==> config.mk <==
export PLATFORM = asap7
export DESIGN_NAME = codeword_deserializer_flat
export DESIGN_NICKNAME = d
export VERILOG_FILES = /design/src/rtl/codeword_deserializer_pkg.sv /design/src/rtl/codeword_deserializer_if.sv /design/src/rtl/codeword_deserializer.sv /design/src/flat_wrapper.sv
export SDC_FILE = /design/constraint.sdc
export NUM_CORES = 1
export LEC_CHECK = 0
export BUFFER_PORTS_ARGS = -buffer_cell BUFx2_ASAP7_75t_R
export CAP_MARGIN = 20
export CORE_MARGIN = 1
export CORE_UTILIZATION = 50
export CORNER = WC
export DETAILED_ROUTE_END_ITERATION = 10
export GPL_TIMING_DRIVEN = 0
export PLACE_DENSITY = 0.77
export SETUP_SLACK_MARGIN = 50.0
export SLEW_MARGIN = 5
export SYNTH_ARGS = -nofsm -noshare
export SYNTH_HDL_FRONTEND = slang
export SYNTH_SLANG_ARGS = --single-unit
==> constraint.sdc <==
# times in ps, capacitances in fF
create_clock -name clk -period 320 [get_ports clk]
set_input_delay 48 -clock clk [delete_from_list [all_inputs] [get_ports clk]]
set_output_delay 48 -clock clk [all_outputs]
set_load 0.5 [all_outputs]
==> src/rtl/codeword_deserializer_pkg.sv <==
// ---------------------------------------------------------------------------
// codeword_deserializer_pkg
// Shared definitions for the self-correcting message path: the collector FSM
// state type and the codeword geometry constants. The transmit-side
// bit-select stage and the decoder use the same constants.
// ---------------------------------------------------------------------------
package codeword_deserializer_pkg;

   // 15-bit Hamming codeword plus one overall parity bit
   localparam int CW_WIDTH = 16;
   localparam int CW_IDX_W = 4;

   typedef enum logic [1:0] {
      IDLE    = 2'd0,
      COLLECT = 2'd1,
      HOLD    = 2'd2
   } cw_state_t;

endpackage

==> src/rtl/codeword_deserializer_if.sv <==
// ---------------------------------------------------------------------------
// codeword_deserializer_if
// Serial-in / word-out bundle of the codeword collector.
//   in_valid, in_bit, in_sof, in_ready : serial bit handshake
//   out_valid, out_ready, out_word     : completed codeword handshake
//   bit_idx                            : position the next accepted bit fills
//   frame_err                          : one-cycle abort / stray-bit pulse
// Modports: master drives the serial side and consumes words; slave is the
// collector itself.
// ---------------------------------------------------------------------------
interface codeword_deserializer_if
   import codeword_deserializer_pkg::*;
#(
   parameter int WIDTH = CW_WIDTH
) ();

   localparam int IDX_W = $clog2(WIDTH);

   logic             in_valid;
   logic             in_bit;
   logic             in_sof;
   logic             in_ready;
   logic             out_valid;
   logic             out_ready;
   logic [WIDTH-1:0] out_word;
   logic [IDX_W-1:0] bit_idx;
   logic             frame_err;

   modport master (
      output in_valid, in_bit, in_sof, out_ready,
      input  in_ready, out_valid, out_word, bit_idx, frame_err
   );

   modport slave (
      input  in_valid, in_bit, in_sof, out_ready,
      output in_ready, out_valid, out_word, bit_idx, frame_err
   );

endinterface

==> src/rtl/codeword_deserializer.sv <==
// ---------------------------------------------------------------------------
// codeword_deserializer
// Collects one codeword bit per handshake into a WIDTH-bit word, bit k of a
// frame landing at word position k (LSB = first bit). in_sof marks bit 0;
// an in_sof mid-frame aborts and restarts, a non-sof bit in IDLE is dropped.
// Both cases pulse frame_err for one cycle.
// Ports:
//   clk   : rising-edge clock
//   rst_n : synchronous active-low reset
//   bus   : codeword_deserializer_if.slave (serial in, word out, status)
// WIDTH legal range 2..16; all outputs are registered.
// ---------------------------------------------------------------------------
module codeword_deserializer
   import codeword_deserializer_pkg::*;
#(
   parameter int WIDTH = CW_WIDTH
) (
   input  logic                  clk,
   input  logic                  rst_n,
   codeword_deserializer_if.slave bus
);

   localparam int               IDX_W    = $clog2(WIDTH);
   localparam logic [IDX_W-1:0] LAST_IDX = IDX_W'(WIDTH - 1);

   cw_state_t        state_q, state_d;
   logic             in_ready_q, in_ready_d;
   logic             out_valid_q, out_valid_d;
   logic             frame_err_q, frame_err_d;
   logic [WIDTH-1:0] word_q, word_d;
   logic [IDX_W-1:0] idx_q, idx_d;

   logic             xfer_in;
   logic             xfer_out;
   logic [WIDTH-1:0] wr_sel;

   assign xfer_in  = bus.in_valid && in_ready_q;
   assign xfer_out = out_valid_q && bus.out_ready;
   // one-hot write enable for the current bit position
   assign wr_sel   = WIDTH'(1) << idx_q;

   // State and registered outputs
   always_ff @(posedge clk) begin
      if (!rst_n) begin
         state_q     <= IDLE;
         in_ready_q  <= 1'b1;
         out_valid_q <= 1'b0;
         frame_err_q <= 1'b0;
         word_q      <= '0;
         idx_q       <= '0;
      end else begin
         state_q     <= state_d;
         in_ready_q  <= in_ready_d;
         out_valid_q <= out_valid_d;
         frame_err_q <= frame_err_d;
         word_q      <= word_d;
         idx_q       <= idx_d;
      end
   end

   // Next-state decode
   always_comb begin
      state_d = state_q;
      unique case (state_q)
         IDLE:    if (xfer_in && bus.in_sof) state_d = COLLECT;
         COLLECT: if (xfer_in && !bus.in_sof && (idx_q == LAST_IDX)) state_d = HOLD;
         HOLD:    if (xfer_out) state_d = IDLE;
         default: state_d = IDLE;
      endcase
   end

   // Next values of the registered outputs
   always_comb begin
      word_d      = word_q;
      idx_d       = idx_q;
      frame_err_d = 1'b0;
      // handshake flags are a decode of the upcoming state, so they are
      // registered and have no combinational path from out_ready
      in_ready_d  = (state_d != HOLD);
      out_valid_d = (state_d == HOLD);

      if (xfer_in) begin
         if (bus.in_sof) begin
            // fresh start from IDLE, or abort-and-restart from COLLECT:
            // unwritten positions must read as 0
            word_d      = WIDTH'(bus.in_bit);
            idx_d       = IDX_W'(1);
            frame_err_d = (state_q == COLLECT);
         end else if (state_q == IDLE) begin
            frame_err_d = 1'b1;
         end else begin
            word_d = bus.in_bit ? (word_q | wr_sel) : (word_q & ~wr_sel);
            idx_d  = (idx_q == LAST_IDX) ? '0 : idx_q + IDX_W'(1);
         end
      end
   end

   assign bus.in_ready  = in_ready_q;
   assign bus.out_valid = out_valid_q;
   assign bus.out_word  = word_q;
   assign bus.bit_idx   = idx_q;
   assign bus.frame_err = frame_err_q;

endmodule

==> src/flat_wrapper.sv <==
// flat-port wrapper written by rule: the top's interface ports become plain ports
module codeword_deserializer_flat import codeword_deserializer_pkg::*;
#(
   parameter int WIDTH = CW_WIDTH
)
  (clk, rst_n, bus_in_valid, bus_in_bit, bus_in_sof, bus_out_ready, bus_in_ready, bus_out_valid, bus_out_word, bus_bit_idx, bus_frame_err);
  codeword_deserializer_if #(.WIDTH(WIDTH)) bus_i ();
  input  logic clk;
  input  logic rst_n;
  input wire logic [$bits(bus_i.in_valid)-1:0] bus_in_valid;
  input wire logic [$bits(bus_i.in_bit)-1:0] bus_in_bit;
  input wire logic [$bits(bus_i.in_sof)-1:0] bus_in_sof;
  input wire logic [$bits(bus_i.out_ready)-1:0] bus_out_ready;
  output wire logic [$bits(bus_i.in_ready)-1:0] bus_in_ready;
  output wire logic [$bits(bus_i.out_valid)-1:0] bus_out_valid;
  output wire logic [$bits(bus_i.out_word)-1:0] bus_out_word;
  output wire logic [$bits(bus_i.bit_idx)-1:0] bus_bit_idx;
  output wire logic [$bits(bus_i.frame_err)-1:0] bus_frame_err;
  assign bus_i.in_valid = bus_in_valid;
  assign bus_i.in_bit = bus_in_bit;
  assign bus_i.in_sof = bus_in_sof;
  assign bus_i.out_ready = bus_out_ready;
  assign bus_in_ready = bus_i.in_ready;
  assign bus_out_valid = bus_i.out_valid;
  assign bus_out_word = bus_i.out_word;
  assign bus_bit_idx = bus_i.bit_idx;
  assign bus_frame_err = bus_i.frame_err;
  codeword_deserializer #(.WIDTH(WIDTH)) u_core (.clk(clk), .rst_n(rst_n), .bus(bus_i));
endmodule
==> metrics.txt, run 1 <==
count leader, synth=DFFHQNx1; DP Worst Slack=-46.6 ps; Hold WC Path Type=primary input to register; Sink Count=24; setup repair after global routing missed its margin=true; CTS buffer count=3; R2R cell count=5; CP arrival=408 ps; Initial Util=52.2%; power density cells=4420 nW/um^2; final number of hold-violating endpoints=0; final slew viol count=0; Max Cap Viol=0; layout cell share with drive strength beyond 1=51.1%; type of origin of the critical path=register; failing checks=setup timing; Slew @ Worst Pin=82.6 ps; Final ANT Viol Nets=0; yosys warns=1; n_diodes=0; Die Y=8.45 um; sw frac=26.2%; fin crit share=110%; reg2reg start=u_core.bus.out_valid$_SDFF_PN0_; Setup Total Neg Slack=-444 ps; Clock Path Buffers=2; Critical Path RT=377 ps; Clock Latency Late Sink=74 ps; fin util=70.2%; CTS tree=done; Final min period=352 ps; pin count of the biggest net entering global routing=13; final setup skew=9.22 ps; Global Route M2 Usage=16.5%; hold buffers post-CTS=0; routed vias=1853; Avg WL per Cell=1.74 um; Finish-stage setup viols=21; Relative slew margins=74.2%; worst vdd ir=0.00188 V; Synth Flop Type=DFFHQNx1; CTS root buf=BUFx2; r2r endpoint=u_core.bus.out_word[11]$_SDFFE_PN0P_; M4 Track Usage GR=2.22%; first-pass GRT wire length=750 um; Max Freq=2840 MHz; sequential area share after synthesis=33.6%; die area=71.4 um^2; top post-synthesis cells by count=24 x DFFHQNx1, 23 x INVx1, 13 x AO22x1; H-tree Lvls=1; Yosys top cell area share=33.6%; I/O Buffers=28; M3 global-route usage=18.8%; WHS Endpoint=u_core.bus.out_valid$_SDFF_PN0_; vias per inst=6.74; Site Rows=23; Tot Pwr=0.124 mW; DP HPWL=324 um; GRT Overall Usage=8.30%; Mean Syn Cell Area=0.122 um^2; Synthesized Nets=177; clock share of power=22.7%; Flop pwr share=57.4%; leading area contributor after synthesis=DFFHQNx1; RePlAce Congestion=0.484; vias in the first global route=1686; combinational power share=19.9%; Final nets=237; core area=39.9 um^2; critical path type=register to register; Area growth syn-to-layout=34.5%; grt total ovfl=0; Setup WS post-layout=-31.7 ps; Min-Delay Path Depth=3; flops & latches, synth=24; r2r setup slk=-32 ps; critical path peak fanout=7; Critical Path End Type=register; LEAKAGE=443 nW; status=finished, violations left; async set-or-reset flop fraction in the synthesized netlist=0%; chip width=8.45 um; Area contributors post-synth=DFFHQNx1 34%, AO22x1 8.2%, AND4x1 4.9%; Distinct cells, synth=30; Most Crowded Layer GR=M3; initial DRC count=36; P_int=0.0909 mW; clk slew on worst S/H paths=58 ps; drt total wl=479 um; NetSw=0.0325 mW; Mapped Cells=171; drt first pass iters=2; Hold Startpoint=bus_out_ready; Remaining DRCs=0; number of top-level pins=29; synthesized area=20.8 um^2
registers in the layout, summed over array words and instances (netlist names):
register	cells
u_core.bus.frame_err	1
u_core.bus.out_word	16
u_core.bus.bit_idx	4
u_core.state_q	1
u_core.bus.in_ready	1
u_core.bus.out_valid	1
cell usage in the layout, fill, tap and decap left out, types with 2 or more instances in the layout:
cell type and n:
AND2x2 6, AND3x1 6, AND4x1 10, AND5x1 4, AO21x1 6, AO21x2 6
AO22x1 8, AO22x2 8, AO32x1 2, BUFx2 43, BUFx3 17, BUFx6f 16
DFFHQNx1 24, INVx1 21, INVx4 3, NAND2x1 8, NOR2x2 2, OA211x2 5
OA21x2 3, OAI21x1 2, OR3x1 8, OR4x1 9, OR5x1 2
per-layer routing:
| metal | vias up | routed length, um |
|---|---|---|
| M1 | 727 | - |
| M4 | 20 | 47 |
| M6 | 0 | 0 |
| M5 | 0 | 15 |
| M3 | 134 | 252 |
| M2 | 972 | 164 |
| M7 | - | 0 |
repair_timing:
action                                  CTS  global route
setup buffers                            15            11
endpoints found under the setup margin   30            33
resized for setup                        20            19
pin swaps                                 8             5
gates cloned                              1             0
per-stage QoR:
stage / cells / instance area [um^2] / hold WS, ps
global placement: 245 / 24.6 / 91.5
detailed placement: 245 / 24.6 / 92.6
CTS: 264 / 26.7 / 2.68
floorplan: 171 / 21.2 / 62.4
finish: 275 / 28.0 / 5.28
global route: 275 / 28.0 / 3.53
power groups by stage:
stage / clock, mW / sequential [mW] / combinational [mW]
after floorplan: 0 / 0.0741 / 0.0151
after global placement: 0 / 0.0741 / 0.0190
after detailed placement: 0 / 0.0742 / 0.0192
after CTS: 0.0283 / 0.0712 / 0.0220
after global routing: 0.0298 / 0.0712 / 0.0254
final: 0.0281 / 0.0711 / 0.0246
layout make-up:
cell class	count	area, um^2
clock buffer	3	0.219
buffer	18	1.84
multi-input combinational	102	11.2
tap	46	1.34
fill	204	11.9
inverter	27	1.47
timing repair buffer	55	4.90
sequential	24	7.00
critical path, stage by stage, from the launching register on:
cell and delay [ps]:
DFFHQNx1 110, NAND2x1 41, AND5x2 75, BUFx6f 39
AND4x1 44, AO21x2 26
worst max path at each step:
stage                                    startpoint                              endpoint  slack, ps  cells after the start
finish              u_core.bus.out_valid$_SDFF_PN0_  u_core.bus.out_word[11]$_SDFFE_PN0P_        -32                      5
detailed placement  u_core.bus.out_valid$_SDFF_PN0_  u_core.bus.out_word[11]$_SDFFE_PN0P_        -47                      5
CTS                    u_core.state_q[0]$_SDFF_PN0_  u_core.bus.out_word[15]$_SDFFE_PN0P_        -34                      6
global route        u_core.bus.out_valid$_SDFF_PN0_  u_core.bus.out_word[12]$_SDFFE_PN0P_        -38                      5
floorplan              u_core.state_q[0]$_SDFF_PN0_  u_core.bus.out_word[15]$_SDFFE_PN0P_        -26                      6
global placement    u_core.bus.out_valid$_SDFF_PN0_   u_core.bus.out_word[9]$_SDFFE_PN0P_        -40                      5
logic make-up (layout without fill, tap and decap cells):
group | count (synthesis) | in the layout | share of synthesized area, %
xor+xnor | 1 | 1 | 0.770
simple gates | 59 | 59 | 28.1
compound gates | 42 | 42 | 23.9
flops | 24 | 24 | 33.6
buf+inv | 45 | 103 | 13.6
Power figures use the tool's default switching activity.
==> inputs of run 2 (changes only) <==
--- a/config.mk
+++ b/config.mk
@@ -13,8 +13,7 @@
 export DETAILED_ROUTE_END_ITERATION = 10
 export GPL_TIMING_DRIVEN = 0
 export PLACE_DENSITY = 0.77
-export SETUP_SLACK_MARGIN = 50.0
-export SLEW_MARGIN = 5
+export SETUP_SLACK_MARGIN = 30.0
 export SYNTH_ARGS = -nofsm -noshare
 export SYNTH_HDL_FRONTEND = slang
 export SYNTH_SLANG_ARGS = --single-unit
==> run 2 against run 1 <==
  * The run still ends with setup timing unresolved
  * Sequential share of layout area up 0.82 points
  * Combinational power down 8%
  * Via count down 2.7%
  * Global-route usage down 0.50 points
  * Maximum frequency up 3.0%
  * Final cell count down 2.9%
  * Critical path depth unchanged
  * Total power down 2.0%
  * Clock-buffer cell count unchanged
  * Core utilization down 2.2 points
  * Sequential power about the same
  * Worst setup slack better by 10 ps
  * Critical endpoint is now u_core.bus.out_word[14]$_SDFFE_PN0P_
  * Highest routed layer unchanged
==> metrics.txt, run 2 (same netlist as run 1, synthesis figures left out) <==
Max Freq=2930 MHz (+3.0%); CTS root buf=BUFx2; setup repair after global routing missed its margin=true; Setup WS post-layout=-21.5 ps (+10.3 ps); drt total wl=447 um (-6.7%); FILL cells=212 (+3.9%); post-route cell area=27.1 um^2 (-3.2%); worst vdd ir=0.00177 V (-5.7%); final setup skew=6.87 ps (-2.35 ps); max reg flops=16 (unchanged); DP HPWL=313 um (-3.2%); vias per inst=6.75 (+0.22%); I/O Buffers=28 (unchanged); core area=39.9 um^2 (unchanged); CP arrival=395 ps (-13 ps); chip width=8.45 um (unchanged); Critical Path End Type=register; power density cells=4470 nW/um^2 (+1.2%); H-tree Lvls=1 (unchanged); Relative slew margins=74.4% (+0.27 points); status=finished, violations left; Sink Count=24 (unchanged); CTS tree=done; Max Cap Viol=0 (unchanged); drt first pass iters=2 (unchanged); failing checks=setup timing; Tot Pwr=0.121 mW (-2.0%); Site Rows=23 (unchanged); critical path type=register to register; RePlAce Congestion=0.493 (+1.9%); Slew @ Worst Pin=81.8 ps (-0.850 ps); routed vias=1803 (-2.7%); DP Area=24.6 um^2 (unchanged); most frequent cells in the layout=40 x BUFx2, 24 x DFFHQNx1, 20 x INVx1, 14 x BUFx3, 13 x BUFx6f; Area growth syn-to-layout=30.3%; final slew viol count=0 (unchanged); number of top-level pins=29 (unchanged); Avg WL per Cell=1.67 um (-3.9%); first-pass GRT wire length=714 um (-4.8%); Hold WC Path Type=primary input to register; layout cell share with drive strength beyond 1=48.0% (-3.1 points); Die Y=8.45 um (unchanged); Clock Latency Late Sink=72 ps (-2 ps); Final ANT Viol Nets=0 (unchanged); type of origin of the critical path=register; n_diodes=0 (unchanged); LEAKAGE=413 nW (-6.9%); initial DRC count=78 (+120%); Finish-stage setup viols=22 (+4.8%); die area=71.4 um^2 (unchanged); Initial Util=52.2% (unchanged); Clock Path Buffers=2 (unchanged); pin count of the biggest net entering global routing=13 (unchanged); final number of hold-violating endpoints=0 (unchanged); vias in the first global route=1676 (-0.59%); grt total ovfl=0 (unchanged); Final min period=341 ps (-10.3 ps); multi-input logic area=11.2 um^2 (-0.52%); Reg area=7.00 um^2 (unchanged); critical path peak fanout=7 (unchanged); most common cell after layout, fill and taps aside=BUFx2; CTS buffer count=3 (unchanged); Final nets=229 (-3.4%); Remaining DRCs=0 (unchanged); clk slew on worst S/H paths=60 ps (about the same); GRT Overall Usage=7.81% (-0.50 points); fin crit share=107% (-3.2 points); Critical Path RT=374 ps (-3 ps)
==> run 2: cell count changes in the layout (fill, tap and decap cells not counted) <==
cell	delta
AO22x2	-4
INVx3	+1
INVx2	+2
BUFx2	-3
BUFx6f	-3
AO22x1	+4
INVx1	-1
BUFx3	-3
INVx4	-2
INVx6	+1
==> run 2: layout make-up <==
type / instances / area share [%]
plain buffers: 18 / 6.77
inverters: 27 / 5.43
well taps: 46 / 4.95
repair inverters: 1 / 0.323
flip-flops and latches: 24 / 25.8
clock buffers: 3 / 0.806
repair buffers: 46 / 14.7
multi-input cells: 102 / 41.2
==> run 2: critical path, cell delays in order, from the launching register on <==
cell and delay, ps:
DFFHQNx1 105, NAND2x1 40, AND5x2 71, BUFx6f 37, AND4x1 44, AO21x2 26
==> run 2: report_power, final <==
part,internal (mW),total (mW),switching [mW]
clock,0.00763,0.0275,0.0199
sequential,0.0704,0.0710,0.000514
combinational,0.0113,0.0227,0.0111
==> run 2: routing by layer <==
metal	vias up	routed length, um	track usage [%]
M1	711	-	-
M2	946	164	16.1
M3	126	221	16.9
M4	20	45	2.52
M5	0	16	2.27
M6	0	0	0
M7	-	0	0
==> run 2: metrics by stage <==
step	setup slack, ps	utilization (%)	setup TNS [ps]	instances	hold slack (ps)
detailed placement	-41.4	61.5	-601	245	92.9
global route	-26.5	68.0	-400	267	4.86
CTS	-17.2	66.8	-219	264	4.41
finish	-21.5	68.0	-298	267	4.65
floorplan	-25.6	-	-305	171	62.4
global placement	-38.4	61.5	-571	245	91.5
==> run 2: repair_timing <==
action | 4_1_cts | 5_1_grt
hold buffers | 0 | 0
resized for setup | 24 | 9
setup buffers | 14 | 3
cloned | 2 | 0
pin swaps | 12 | 5
endpoints found under the setup margin | 29 | 30
==> run 2: worst paths after layout <==
path | from | endpoint | slack (ps) | cells after the start
worst max register to register | u_core.bus.out_valid$_SDFF_PN0_ | u_core.bus.out_word[14]$_SDFFE_PN0P_ | -21 | 5
worst max-delay path | u_core.bus.out_valid$_SDFF_PN0_ | u_core.bus.out_word[14]$_SDFFE_PN0P_ | -21 | 5
worst min register to register | u_core.bus.out_word[1]$_SDFFE_PN0P_ | u_core.bus.out_word[1]$_SDFFE_PN0P_ | 94 | 2
worst min-delay path | bus_out_ready | u_core.bus.out_valid$_SDFF_PN0_ | 5 | 3
==> inputs of run 3 (changes only) <==
--- a/config.mk
+++ b/config.mk
@@ -8,11 +8,11 @@
 export BUFFER_PORTS_ARGS = -buffer_cell BUFx2_ASAP7_75t_R
 export CAP_MARGIN = 20
 export CORE_MARGIN = 1
-export CORE_UTILIZATION = 50
+export CORE_UTILIZATION = 60
 export CORNER = WC
 export DETAILED_ROUTE_END_ITERATION = 10
 export GPL_TIMING_DRIVEN = 0
-export PLACE_DENSITY = 0.77
+export PLACE_DENSITY = 0.86
 export SETUP_SLACK_MARGIN = 30.0
 export SYNTH_ARGS = -nofsm -noshare
 export SYNTH_HDL_FRONTEND = slang
==> constraint.sdc (replaced) <==
# times in ps, capacitances in fF
create_clock -name clk -period 394 [get_ports clk]
set_input_delay 59.1 -clock clk [delete_from_list [all_inputs] [get_ports clk]]
set_output_delay 59.1 -clock clk [all_outputs]
set_load 0.5 [all_outputs]
==> run 3 against run 2 <==
  * The run now ends clean
  * Die area is 13% lower
  * Register-to-register slack better by 47 ps
  * Clock-buffer cell count is 1 higher
  * Sequential power is 19% lower
  * Clock power hardly changed
  * Cell area is 7.3% lower
==> metrics.txt, run 3 (same netlist as run 1, synthesis figures left out) <==
H-tree Lvls=1 (unchanged); Max Cap Viol=0 (unchanged); worst vdd ir=0.00358 V (+100%); type of origin of the critical path=register; vias in the first global route=1593 (-5.0%); LEAKAGE=346 nW (-16%); first-pass GRT wire length=690 um (-3.4%); Final nets=217 (-5.2%); RePlAce Congestion=0.499 (+1.2%); core area=33.1 um^2 (-17%); M4 Track Usage GR=2.57% (+0.048 points); placed cells=241 (-1.6%); Hold WC Path Type=primary input to register; Max Freq=2720 MHz (-7.3%); most common cell after layout, fill and taps aside=BUFx2; Clock Latency Late Sink=76 ps (+4 ps); most frequent cells in the layout=46 x BUFx2, 23 x DFFHQNx1, 22 x INVx1, 13 x AO22x1, 10 x AND4x1; Hold Startpoint=bus_out_ready; Tot Pwr=0.102 mW (-16%); max reg flops=16 (unchanged); setup repair after global routing missed its margin=true; drt total wl=439 um (-1.8%); n_diodes=0 (unchanged); Die Y=7.89 um (-6.6%); M3 global-route usage=18.3% (+1.4 points); final slew viol count=0 (unchanged); I/O Buffers=28 (unchanged); fin crit share=93.5% (-13 points); final setup skew=8.17 ps (+1.30 ps); Site Rows=21 (-8.7%); CP Cell Sequence=NAND2x1 > BUFx2 > AND4x2 > AO21x1 > AO32x1 > BUFx2; vias per inst=6.94 (+2.8%); final number of hold-violating endpoints=0 (unchanged); DP Worst Slack=16.9 ps (+58.3 ps); most frequent CP cell=BUFx2; layout cell share with drive strength beyond 1=43.3% (-4.6 points); CP top delay family=simple AND/OR/NAND/NOR gates; Finish-stage setup viols=0 (-100%); DP HPWL=315 um (+0.35%); Setup Total Neg Slack=0 ps (+298 ps); initial DRC count=83 (+6.4%); post-route insts no fill=252 (-5.6%); die area=62.3 um^2 (-13%); clk slew on worst S/H paths=63 ps (+3 ps); pin count of the biggest net entering global routing=14 (+1); drt first pass iters=2 (unchanged); reg2reg start=u_core.state_q[0]$_SDFF_PN0_; Setup crit start=u_core.state_q[0]$_SDFF_PN0_; number of top-level pins=29 (unchanged); CTS root buf=BUFx2; CTS tree=done; Max stage delay on crit path=110 ps (+4 ps); Relative slew margins=72.6% (-1.9 points); chip width=7.89 um (-6.6%); GRT Overall Usage=8.68% (+0.88 points); Remaining DRCs=0 (unchanged); Final ANT Viol Nets=0 (unchanged); CTS buffer count=3 (unchanged); Initial Util=63.0% (+11 points); Avg WL per Cell=1.74 um (+4.1%); Global Route M2 Usage=19.0% (+2.9 points); Slowest cell on crit path=DFFHQNx1; power density cells=4040 nW/um^2 (-9.7%); status=completed; CP arrival=430 ps (+35 ps); critical path peak fanout=5 (-2); Slew @ Worst Pin=87.8 ps (+6.00 ps); Critical path buffers and inverters=2 (+1); routed vias=1750 (-2.9%); Clock Path Buffers=2 (unchanged); grt total ovfl=0 (unchanged); Final min period=368 ps (+26.8 ps); fin util=76.1% (+8.1 points); Setup WS post-layout=25.8 ps (+47.2 ps); Critical Path End Type=register; Area growth syn-to-layout=20.8%; critical path type=register to register; Critical Path RT=456 ps (+82 ps); Most Crowded Layer GR=M2; Sink Count=24 (unchanged)
==> run 3: cell types whose count changed in the layout (fill, tap and decap cells not counted), moves of 2 or more <==
| cell | before | now |
|---|---|---|
| BUFx6f | 13 | 4 |
| BUFx3 | 14 | 5 |
| NOR2x1 | 1 | 3 |
| INVx6 | 2 | 0 |
| BUFx4f | 0 | 2 |
| NOR2x2 | 2 | 0 |
| BUFx2 | 40 | 46 |
| INVx1 | 20 | 22 |
==> run 3: repair_timing <==
| item | CTS | global route |
|---|---|---|
| pin swaps | 0 | 4 |
| setup buffers | 2 | 5 |
| hold buffers | 0 | 0 |
| cloned | 0 | 0 |
| gates resized for setup | 0 | 4 |
| endpoints found under the setup margin | 15 | 14 |
==> run 3: cell type report <==
type	instances	area, um^2
Sequential cell	24	7.01
Fill cell	175	7.92
Timing Repair Buffer	35	2.70
Inverter	27	1.31
Clock buffer	4	0.335
Tap cell	42	1.22
Multi-Input combinational cell	102	11.0
Buffer	18	1.57
==> run 3: final timing paths <==
kind                            slack, ps                                   to  cells after the start
worst min-delay path                   13      u_core.bus.out_valid$_SDFF_PN0_                      3
worst max-delay path                   26   u_core.bus.bit_idx[1]$_SDFFE_PN0P_                      6
worst max register to register         26   u_core.bus.bit_idx[1]$_SDFFE_PN0P_                      6
worst min register to register         94  u_core.bus.out_word[4]$_SDFFE_PN0P_                      2
==> run 3: report_power, final <==
group,internal (mW),switching (mW),leakage (nW),total (mW)
clock,0.00976,0.0175,4.71,0.0273
sequential,0.0573,0.000426,62.9,0.0577
combinational,0.00784,0.00841,278,0.0165
total,0.0749,0.0264,346,0.102
==> run 3: per-stage QoR <==
stage / cell area (um^2) / hold slack (ps)
after floorplan: 20.8 / 73.5
after global placement: 24.1 / 95.0
after detailed placement: 24.1 / 95.6
after CTS: 24.6 / 11.4
after global routing: 25.2 / 8.15
final: 25.2 / 12.8
==> run 3: per-layer routing <==
layer  share of wire [%]  wire, um
M7                     0         0
M6                     0         0
M5                   2.7        12
M4                    12        54
M3                    51       222
M2                    34       149
==> run 3: worst reg2reg max path, stage by stage (launching register included) <==
cell and delay [ps]:
DFFHQNx1 110, NAND2x1 44, BUFx2 39, AND4x2 67, AO21x1 36, AO32x1 35, BUFx2 27
